==> src/rtl/i2c_pkg.sv <==
// Shared types and bus constants for the I2C target register file.
package i2c_pkg;

  typedef enum logic [3:0] {
    IDLE      = 4'd0,
    ADDR      = 4'd1,
    ADDR_ACK  = 4'd2,
    PTR       = 4'd3,
    PTR_ACK   = 4'd4,
    WDATA     = 4'd5,
    WDATA_ACK = 4'd6,
    RDATA     = 4'd7,
    RACK_WAIT = 4'd8
  } i2c_state_t;

  localparam logic ACK         = 1'b0;
  localparam logic NACK        = 1'b1;
  localparam logic I2C_RW_READ = 1'b1;

  // Register pointer advance; wraps 0xFF -> 0x00 by construction.
  function automatic logic [7:0] ptr_inc(input logic [7:0] p);
    return p + 8'd1;
  endfunction

endpackage

==> src/rtl/i2c_bus_cond.sv <==
// Synchronises the SCL/SDA pads and derives SCL edges plus START/STOP events.
module i2c_bus_cond (
  input  logic clk,
  input  logic rst,
  input  logic scl_i,
  input  logic sda_i,
  output logic scl_rise,
  output logic scl_fall,
  output logic start_det,
  output logic stop_det,
  output logic sda_s
);

  logic [1:0] scl_sync_r;
  logic [1:0] sda_sync_r;
  logic       scl_hist_r;
  logic       sda_hist_r;

  // Two-flop synchronisers plus one history flop; idle bus reads high.
  always_ff @(posedge clk) begin
    if (rst) begin
      scl_sync_r <= 2'b11;
      sda_sync_r <= 2'b11;
      scl_hist_r <= 1'b1;
      sda_hist_r <= 1'b1;
    end else begin
      scl_sync_r <= {scl_sync_r[0], scl_i};
      sda_sync_r <= {sda_sync_r[0], sda_i};
      scl_hist_r <= scl_sync_r[1];
      sda_hist_r <= sda_sync_r[1];
    end
  end

  assign scl_rise  = scl_sync_r[1] & ~scl_hist_r;
  assign scl_fall  = ~scl_sync_r[1] & scl_hist_r;
  assign start_det = scl_sync_r[1] & scl_hist_r & sda_hist_r & ~sda_sync_r[1];
  assign stop_det  = scl_sync_r[1] & scl_hist_r & ~sda_hist_r & sda_sync_r[1];
  assign sda_s     = sda_sync_r[1];

endmodule

==> src/rtl/i2c_target_regfile.sv <==
// I2C target serving an 8-bit register file through an auto-incrementing pointer.
module i2c_target_regfile
  import i2c_pkg::*;
#(
  parameter logic [6:0] DEV_ADDR = 7'h69,
  parameter int         NREGS    = 64
) (
  input  logic       clk,
  input  logic       rst,
  input  logic       scl_i,
  input  logic       sda_i,
  output logic       sda_oe,
  input  logic [7:0] host_addr,
  output logic [7:0] host_rdata,
  output logic       wr_pulse,
  output logic [7:0] wr_addr,
  output logic [7:0] wr_data,
  output logic       busy
);

  localparam int         IDX_W   = (NREGS > 1) ? $clog2(NREGS) : 1;
  localparam logic [8:0] NREGS_L = 9'(NREGS);

  logic       scl_rise_s, scl_fall_s, start_det_s, stop_det_s, sda_sync_s;
  i2c_state_t state_r, state_nx_s;
  logic [2:0] bit_cnt_r, bit_cnt_nx_s;
  logic [7:0] shift_r, shift_nx_s;
  logic [7:0] ptr_r, ptr_nx_s;
  logic       rw_r, rw_nx_s;
  logic       byte_done_r, byte_done_nx_s;
  logic       sda_oe_r, sda_oe_nx_s;
  logic       busy_r, busy_nx_s;
  logic       wr_en_s;
  logic       ptr_ok_s, host_ok_s;
  logic [7:0] rx_byte_s, rd_byte_s;
  logic [7:0] regs_r [NREGS];
  logic [7:0] host_rdata_r, wr_addr_r, wr_data_r;
  logic       wr_pulse_r;

  i2c_bus_cond u_bus_cond (
    .clk       (clk),
    .rst       (rst),
    .scl_i     (scl_i),
    .sda_i     (sda_i),
    .scl_rise  (scl_rise_s),
    .scl_fall  (scl_fall_s),
    .start_det (start_det_s),
    .stop_det  (stop_det_s),
    .sda_s     (sda_sync_s)
  );

  assign rx_byte_s = {shift_r[6:0], sda_sync_s};
  assign ptr_ok_s  = ({1'b0, ptr_r} < NREGS_L);
  assign host_ok_s = ({1'b0, host_addr} < NREGS_L);

  // Byte presented to the master; locations past the array read as zero.
  always_comb begin
    rd_byte_s = 8'h00;
    if (ptr_ok_s) begin
      rd_byte_s = regs_r[ptr_r[IDX_W-1:0]];
    end else begin
      rd_byte_s = 8'h00;
    end
  end

  // Next-state logic: STOP beats START beats the per-state bit handling.
  always_comb begin
    state_nx_s     = state_r;
    bit_cnt_nx_s   = bit_cnt_r;
    shift_nx_s     = shift_r;
    ptr_nx_s       = ptr_r;
    rw_nx_s        = rw_r;
    byte_done_nx_s = byte_done_r;
    sda_oe_nx_s    = sda_oe_r;
    busy_nx_s      = busy_r;
    wr_en_s        = 1'b0;
    if (stop_det_s) begin
      state_nx_s     = IDLE;
      sda_oe_nx_s    = 1'b0;
      busy_nx_s      = 1'b0;
      byte_done_nx_s = 1'b0;
    end else if (start_det_s) begin
      state_nx_s     = ADDR;
      bit_cnt_nx_s   = 3'd0;
      byte_done_nx_s = 1'b0;
      sda_oe_nx_s    = 1'b0;
    end else begin
      case (state_r)
        IDLE: begin
          sda_oe_nx_s = 1'b0;
        end
        ADDR, PTR, WDATA: begin
          if (scl_rise_s && !byte_done_r) begin
            shift_nx_s   = rx_byte_s;
            bit_cnt_nx_s = bit_cnt_r + 3'd1;
            if (bit_cnt_r == 3'd7) begin
              byte_done_nx_s = 1'b1;
              if (state_r == WDATA) begin
                wr_en_s  = 1'b1;
                ptr_nx_s = ptr_inc(ptr_r);
              end else begin
                wr_en_s = 1'b0;
              end
            end else begin
              byte_done_nx_s = 1'b0;
            end
          end else if (scl_fall_s && byte_done_r) begin
            byte_done_nx_s = 1'b0;
            case (state_r)
              ADDR: begin
                if (shift_r[7:1] == DEV_ADDR) begin
                  rw_nx_s     = shift_r[0];
                  sda_oe_nx_s = 1'b1;
                  busy_nx_s   = 1'b1;
                  state_nx_s  = ADDR_ACK;
                end else begin
                  sda_oe_nx_s = 1'b0;
                  busy_nx_s   = 1'b0;
                  state_nx_s  = IDLE;
                end
              end
              PTR: begin
                ptr_nx_s    = shift_r;
                sda_oe_nx_s = 1'b1;
                state_nx_s  = PTR_ACK;
              end
              WDATA: begin
                sda_oe_nx_s = 1'b1;
                state_nx_s  = WDATA_ACK;
              end
              default: begin
                sda_oe_nx_s = 1'b0;
                state_nx_s  = IDLE;
              end
            endcase
          end else begin
            byte_done_nx_s = byte_done_r;
          end
        end
        ADDR_ACK: begin
          if (scl_fall_s) begin
            bit_cnt_nx_s = 3'd0;
            if (rw_r == I2C_RW_READ) begin
              shift_nx_s  = rd_byte_s;
              sda_oe_nx_s = ~rd_byte_s[7];
              state_nx_s  = RDATA;
            end else begin
              sda_oe_nx_s = 1'b0;
              state_nx_s  = PTR;
            end
          end else begin
            sda_oe_nx_s = sda_oe_r;
          end
        end
        PTR_ACK, WDATA_ACK: begin
          if (scl_fall_s) begin
            bit_cnt_nx_s = 3'd0;
            sda_oe_nx_s  = 1'b0;
            state_nx_s   = WDATA;
          end else begin
            sda_oe_nx_s = sda_oe_r;
          end
        end
        RDATA: begin
          // Bit 7 went out on entry; each fall presents the next lower bit.
          if (scl_fall_s) begin
            bit_cnt_nx_s = bit_cnt_r + 3'd1;
            if (bit_cnt_r == 3'd7) begin
              sda_oe_nx_s    = 1'b0;
              byte_done_nx_s = 1'b0;
              state_nx_s     = RACK_WAIT;
            end else begin
              sda_oe_nx_s = ~shift_r[6];
              shift_nx_s  = {shift_r[6:0], 1'b0};
            end
          end else begin
            sda_oe_nx_s = sda_oe_r;
          end
        end
        RACK_WAIT: begin
          if (scl_rise_s && !byte_done_r) begin
            if (sda_sync_s == ACK) begin
              ptr_nx_s       = ptr_inc(ptr_r);
              byte_done_nx_s = 1'b1;
            end else begin
              sda_oe_nx_s = 1'b0;
              busy_nx_s   = 1'b0;
              state_nx_s  = IDLE;
            end
          end else if (scl_fall_s && byte_done_r) begin
            byte_done_nx_s = 1'b0;
            bit_cnt_nx_s   = 3'd0;
            shift_nx_s     = rd_byte_s;
            sda_oe_nx_s    = ~rd_byte_s[7];
            state_nx_s     = RDATA;
          end else begin
            sda_oe_nx_s = 1'b0;
          end
        end
        default: begin
          sda_oe_nx_s = 1'b0;
          busy_nx_s   = 1'b0;
          state_nx_s  = IDLE;
        end
      endcase
    end
  end

  // FSM and protocol registers.
  always_ff @(posedge clk) begin
    if (rst) begin
      state_r     <= IDLE;
      bit_cnt_r   <= 3'd0;
      shift_r     <= 8'h00;
      ptr_r       <= 8'h00;
      rw_r        <= 1'b0;
      byte_done_r <= 1'b0;
      sda_oe_r    <= 1'b0;
      busy_r      <= 1'b0;
    end else begin
      state_r     <= state_nx_s;
      bit_cnt_r   <= bit_cnt_nx_s;
      shift_r     <= shift_nx_s;
      ptr_r       <= ptr_nx_s;
      rw_r        <= rw_nx_s;
      byte_done_r <= byte_done_nx_s;
      sda_oe_r    <= sda_oe_nx_s;
      busy_r      <= busy_nx_s;
    end
  end

  // Register file, write strobe and host read port (read sees pre-write data).
  always_ff @(posedge clk) begin
    if (rst) begin
      for (int i = 0; i < NREGS; i++) begin
        regs_r[i] <= 8'h00;
      end
      host_rdata_r <= 8'h00;
      wr_pulse_r   <= 1'b0;
      wr_addr_r    <= 8'h00;
      wr_data_r    <= 8'h00;
    end else begin
      host_rdata_r <= host_ok_s ? regs_r[host_addr[IDX_W-1:0]] : 8'h00;
      wr_pulse_r   <= wr_en_s & ptr_ok_s;
      if (wr_en_s && ptr_ok_s) begin
        regs_r[ptr_r[IDX_W-1:0]] <= rx_byte_s;
        wr_addr_r                <= ptr_r;
        wr_data_r                <= rx_byte_s;
      end
    end
  end

  assign sda_oe     = sda_oe_r;
  assign busy       = busy_r;
  assign host_rdata = host_rdata_r;
  assign wr_pulse   = wr_pulse_r;
  assign wr_addr    = wr_addr_r;
  assign wr_data    = wr_data_r;

endmodule

==> config.mk <==
export PLATFORM = ihp-sg13g2
export DESIGN_NAME = i2c_target_regfile
export DESIGN_NICKNAME = d
export VERILOG_FILES = /design/src/rtl/i2c_pkg.sv /design/src/rtl/i2c_bus_cond.sv /design/src/rtl/i2c_target_regfile.sv
export SDC_FILE = /design/constraint.sdc
export NUM_CORES = 1
export LEC_CHECK = 0
export ABC_AREA = 1
export BUFFER_PORTS_ARGS = -buffer_cell sg13g2_buf_4
export CORE_ASPECT_RATIO = 1.4
export CORE_MARGIN = 35
export CORE_UTILIZATION = 40
export DETAILED_ROUTE_END_ITERATION = 12
export PLACE_DENSITY = 0.58
export SETUP_SLACK_MARGIN = 0.02
export SKIP_LAST_GASP = 1
export SYNTH_ARGS = -nofsm -noshare
export SYNTH_HDL_FRONTEND = slang
export SYNTH_SLANG_ARGS = --single-unit
==> constraint.sdc <==
create_clock -name clk -period 1.7 [get_ports clk]
set_clock_uncertainty 0.05 [all_clocks]
set_input_delay 0.17 -clock clk [delete_from_list [all_inputs] [get_ports clk]]
set_output_delay 0.17 -clock clk [all_outputs]
set_load 0.01 [all_outputs]
==> results.ini, run 1 <==
[cts]
htreeDepth=4
clkSinkCount=576
clockBufferDepth=3
clkLatencyLatePin_ps=370
path_clk_slew_ps=20
cts_root_buf=buf_16
numCtsBuffers=89
cts_tree=built

[place]
portBuffers=38
post-place-cells=5429
place_hpwl_um=149000
gp_congestion=0.548

[finish]
n_fill_cell=8879
num_antenna_cells=0
nets=5626
syn2layout_area_growth_pct=26.6
final_cells=5620
drive_above_1_share_pct=15.0

[global_routing]
grtUsagemetal3_pct=16.2
top_usage_layer=Metal2
track_usage_pct=11.1
grt-ovfl-total=0
first_global_vias=33156
use_metal4_pct=1.71
grt_max_degree=17
metal2_usage_pct=27.9
antenna_found_initial=0
grt_pass1_wl_um=265000

[pwr]
cellPowerDensity_nw_per_um2=582
pwr-share-seq_pct=42.8
ir_worst_vdd_mv=20.3
switching_share_pct=29.5
total_power_mw=44.5
p_leak_nw=4910
p_comb_share_pct=29.0
switching_power_mw=13.1
p_clk_share_pct=28.3
p_int_mw=31.4

[sta]
final-max-slew-violation-count=0
fin_ws_ps=-132
period_share_pct=108
rsz0062_at_grt=true
fin_setup_tns_ps=-16650
drv_fanout=1
hold_violations=0
setup_viol=336
fin_crit_ps=1830
worst_pin_slew_ps=399
fmax_ghz=0.546
timing.slew.headroom_pct=84.1

[worst_setup_path]
worst_setup_path_end_kind=flop
worstPathRequired_ps=1890
cpPeakStageDelay_ps=210
cpMaxStageDelayCell=nor4_2
critPathKind=flop to flop
start_kind=flop
path_delay_family=simple AND/OR/NAND/NOR gates
cp_max_fo=8
crit_arrival_ps=2020
cp_num_buf_inv=5
crit_chain=nand2_2 > nor2b_2 > nand2_2 > nor4_2 > inv_1 > nor2_2 > buf_8 > buf_2 > buf_8 > nand3_1 > and2_2 > buf_2 > nand2_2 > o21ai_1
cpMostUsedCell=nand2_2

[routing]
drt_wl_total_um=187000
wl_per_cell_um=33.2
drt-initial-drc-count=3195
ant_nets=0
via_count=35789
drc=0
firstDrtPassIters=5
via_per_inst=6.37

[synthesis]
synth-main-ff-cell=dfrbpq_1
yosysSeqAreaShare_pct=46.7
synth_cell_type_count=33
synthesis.area_um2=60400
syn_area_per_cell_um2=13.6
yosysWarnings=1
syn_inst=4450
synth-seq-cells=576

[floorplan]
core_um2=149000
die_area_um2=211000
start_util_pct=40.6
dieWidth_um=398
die_h_um=530
tapCellCount=0
rows=120
design.portCount=39

[flow_run]
drv_cap=0

[status]
violations=fanout limit, setup timing
outcome=finished with violations

[min_path]
min_path_type=primary input to flop

-- layout make-up --
| cell class | count | area (um^2) | share of cell area [%] |
|---|---|---|---|
| sequential | 576 | 28200 | 36.9 |
| clock buffer | 97 | 4400 | 5.75 |
| timing repair buffer | 911 | 10100 | 13.2 |
| tie | 576 | 4180 | 5.47 |
| multi-input combinational | 3070 | 27300 | 35.6 |
| inverter | 390 | 2300 | 3.01 |
-- synth_stat cells, types with 23 or more instances --
| cell type | count | area [um^2] |
|---|---|---|
| nand3b_1 | 23 | 292 |
| nand2b_1 | 47 | 426 |
| buf_2 | 117 | 1060 |
| a21oi_1 | 540 | 4900 |
| buf_1 | 270 | 1960 |
| nand2_1 | 765 | 5550 |
| inv_2 | 41 | 298 |
| buf_4 | 23 | 334 |
| nor3_1 | 51 | 463 |
| dfrbpq_1 | 576 | 28200 |
| nand3_1 | 375 | 3400 |
| o21ai_1 | 1015 | 9210 |
| nor2_1 | 156 | 1130 |
| inv_1 | 344 | 1870 |
| nor2_2 | 37 | 403 |
-- power by group through the flow --
stage / Clock (mW) / Sequential, mW / Combinational, mW
after global placement: 0 / 19.2 / 12.2
final: 12.6 / 19.0 / 12.9
after CTS: 12.6 / 19.0 / 12.5
after detailed placement: 0 / 19.2 / 12.2
after global routing: 13.2 / 19.0 / 13.9
after floorplan: 0 / 18.9 / 6.30
-- final timing paths --
check / startpoint / endpoint / slack, ps / cells past startpoint
max: bit_cnt_r[0] / regs_r[39][4] / -130 / 14
min: rst / ptr_r[6] / 140 / 3
max reg2reg: bit_cnt_r[0] / regs_r[39][4] / -130 / 14
min reg2reg: u_bus_cond.scl_sync_r[0] / u_bus_cond.scl_sync_r[1] / 210 / 1
-- timing repair --
action | 4_1_cts | 5_1_grt
resized for setup | 179 | 163
setup endpoints to repair | 484 | 534
hold buffers | 5 | 1
hold endpoints to repair | 4 | 1
pin swaps | 43 | 23
setup buffers | 48 | 49
-- flip-flops by register name, summed over array words and instances (netlist names), named ones only --
name	count
u_bus_cond.sda_hist_r	1
u_bus_cond.scl_hist_r	1
state_r	4
byte_done_r	1
u_bus_cond.scl_sync_r	2
rw_r	1
sda_oe	1
wr_addr	8
busy	1
shift_r	8
bit_cnt_r	3
wr_pulse	1
ptr_r	8
wr_data	8
host_rdata	8
regs_r	512
u_bus_cond.sda_sync_r	2
-- logic make-up after synthesis --
logic type             share of synthesized area [%]
AO/OA/AOI/OAI                                   23.9
XOR/XNOR                                      0.0240
buffers and inverters                           9.37
flip-flops                                      46.7
other                                         0.0120
AND/OR/NAND/NOR                                 20.0
-- placed cells by master, fill, tap and decap left out, drive strengths merged --
cell,count
nand2b,47
dfrbpq,576
nor2b,7
nand3b,23
tiehi,576
nand4,2
a21o,9
inv,390
a22oi,8
nor2,193
xnor2,1
dlygate4sd3,6
a21oi,540
and2,8
nor4,5
buf,1002
and3,7
nand3,375
nand2,770
a221oi,7
nor3,53
o21ai,1015
-- layer usage --
metal   part of all wire, %  vias to the layer above  wire, um
Metal1                    -                    17103         -
Metal2                   48                    16617     89800
Metal4                   11                       28     21200
Metal5                 0.21                        -       391
Metal3                   40                     2041     75500
-- per-stage QoR --
step | worst slack [ps] | hold WS, ps | util (%) | cell area (um^2)
2_1_floorplan | 198 | 203 | - | 64600
3_3_place_gp | -212 | 207 | 46.8 | 69600
3_5_place_dp | -316 | 207 | 46.8 | 69700
4_1_cts | -131 | 18.5 | 50.6 | 75400
5_1_grt | -265 | 9.06 | 51.4 | 76500
6_report | -132 | 139 | 51.4 | 76500
-- worst min-delay path, stage by stage --
cell    delay (ps)
buf_4          110
buf_1          160
nor3_1          70
Note: power is estimated with default switching activity, not from simulation.
==> inputs of run 2 (changes only) <==
CORE_UTILIZATION = 50   (was 40)
HOLD_SLACK_MARGIN = 0.08   (was not set)
PLACE_DENSITY = 0.7   (was 0.58)
==> run 2 against run 1 <==
Fmax up 3.4%. Largest cell class unchanged. Via count up 1.1%. Final cell count shrank 1.0%. Utilization is 13 points higher. Sequential share of layout area fell by 0.27 points. Largest power group unchanged. Total power fell by 0.21%. Non-clock buffer count fell by 56. Setup slack better by 61 ps. The flow still finishes with violations (fanout limit, setup timing). Clock-buffer cell count unchanged. Critical endpoint is now sda_oe. Flip-flop and latch count stayed put. Sequential power about the same.
==> results.ini, run 2 (same netlist as run 1, synthesis figures left out) <==
[status]
outcome=finished with violations
violations=fanout limit, setup timing

[finish]
final_common_cell=o21ai_1
drive_above_1_share_pct=17.3
num_antenna_cells=0
largest_reg_flops=512
final_cells=5564
largest_register=regs_r
final_cell_mix=o21ai_1 (1015), tiehi (576), dfrbpq_1 (571)
nets=5570
final_area_um2=77000
syn2layout_area_growth_pct=27.6

[routing]
drc=0
firstDrtPassIters=5
drt_wl_total_um=176000
via_per_inst=6.50
via_count=36166
ant_nets=0
wl_per_cell_um=31.6
drt-initial-drc-count=3520

[floorplan]
tapCellCount=0
start_util_pct=50.4
die_area_um2=175000
design.portCount=39
dieWidth_um=364
rows=108
die_h_um=481
core_um2=120000

[worst_setup_path]
worst_setup_path_end_kind=flop
cp_max_fo=8
crit_chain=buf_8 > buf_16 > buf_16 > nor2_2 > nor2_1 > nand2_1 > nand2_2 > nand2_2 > nand3_1 > nand3_1 > buf_4 > nand3_1 > nand3_1 > nand2_1 > a21oi_2
start_kind=flop
worstPathRequired_ps=1870
cpMaxStageDelayCell=dfrbpq_2
cpMostUsedCell=nand3_1
crit_arrival_ps=1940
cpPeakStageDelay_ps=240
critPathKind=flop to flop

[sta]
fin_setup_tns_ps=-133
hold_violations=0
final-max-slew-violation-count=0
period_share_pct=104
drv_fanout=1
fin_crit_ps=1770
fmax_ghz=0.565
fin_ws_ps=-71.2
timing.slew.headroom_pct=81.7
setup_viol=7
worst_pin_slew_ps=458
rsz0062_at_grt=true

[global_routing]
track_usage_pct=12.5
antenna_found_initial=0
grt_pass1_wl_um=250000
grt_max_degree=17
first_global_vias=32871
grt-ovfl-total=0

[cts]
path_clk_slew_ps=30
clkLatencyLatePin_ps=350
numCtsBuffers=89
clockBufferDepth=3
clkSinkCount=576
cts_root_buf=buf_16
cts_tree=built
htreeDepth=4

[place]
dpl_cell_area_um2=69600
place_hpwl_um=137000
gp_congestion=0.583
post-place-cells=5421
portBuffers=38

[pwr]
ir_worst_vdd_mv=52.0
cellPowerDensity_nw_per_um2=576
p_leak_nw=3130

[min_path]
min_path_type=primary input to flop

[flow_run]
drv_cap=0

## run 2: worst paths after layout
check | from | end | slack [ps] | cells past startpoint
setup reg to reg | flop | sda_oe | -70 | 15
hold reg to reg | u_bus_cond.sda_sync_r[0] | u_bus_cond.sda_sync_r[1] | 210 | 1
setup / recovery | flop | sda_oe | -70 | 15
hold / removal | host_addr[7] | host_rdata[6] | 190 | 4
## run 2: repair_timing
item / in CTS / in global routing
endpoints found under the hold margin: 6 / 5
pin swaps: 32 / 82
resized for setup: 71 / 451
setup endpoints to repair: 169 / 548
hold buffers: 6 / 4
setup buffers: 9 / 36
## run 2: cell type report
type                    instances  area, um^2
fillers                      6247       42700
flip-flops and latches        576       28200
multi-input cells            3070       27800
repair buffers                855       10100
clock buffers                  97        4400
tie cells                     576        4180
inverters                     390        2340
## run 2: per-stage QoR
stage	power (mW)	setup WS [ps]	hold slack, ps	utilization (%)
finish	44.4	-71.2	187	64.4
global route	45.7	-133	126	64.4
CTS	43.5	-31.0	85.6	62.3
floorplan	25.2	198	203	-
detailed placement	30.9	-192	206	58.2
global placement	30.8	-193	208	58.2
## run 2: where the power goes
group | total [mW] | internal [mW] | switching, mW
clock network | 12.5 | 8.28 | 4.25
logic | 12.9 | 4.37 | 8.50
registers | 19.0 | 18.8 | 0.233
## run 2: worst max-delay path, delay by kind of cell, from the launching register on
family / cells / cell delay (ps)
flip-flops: 1 / 240
AND/OR/NAND/NOR: 10 / 880
buffers and inverters: 4 / 410
AO/OA/AOI/OAI: 1 / 70
## run 2: metal layers
layer   vias up  wire length, um  track usage [%]
Metal1    17000                -                -
Metal2    16726            82900             31.9
Metal3     2385            70200             18.0
Metal4       55            22000             1.61
Metal5        -              465           0.0194
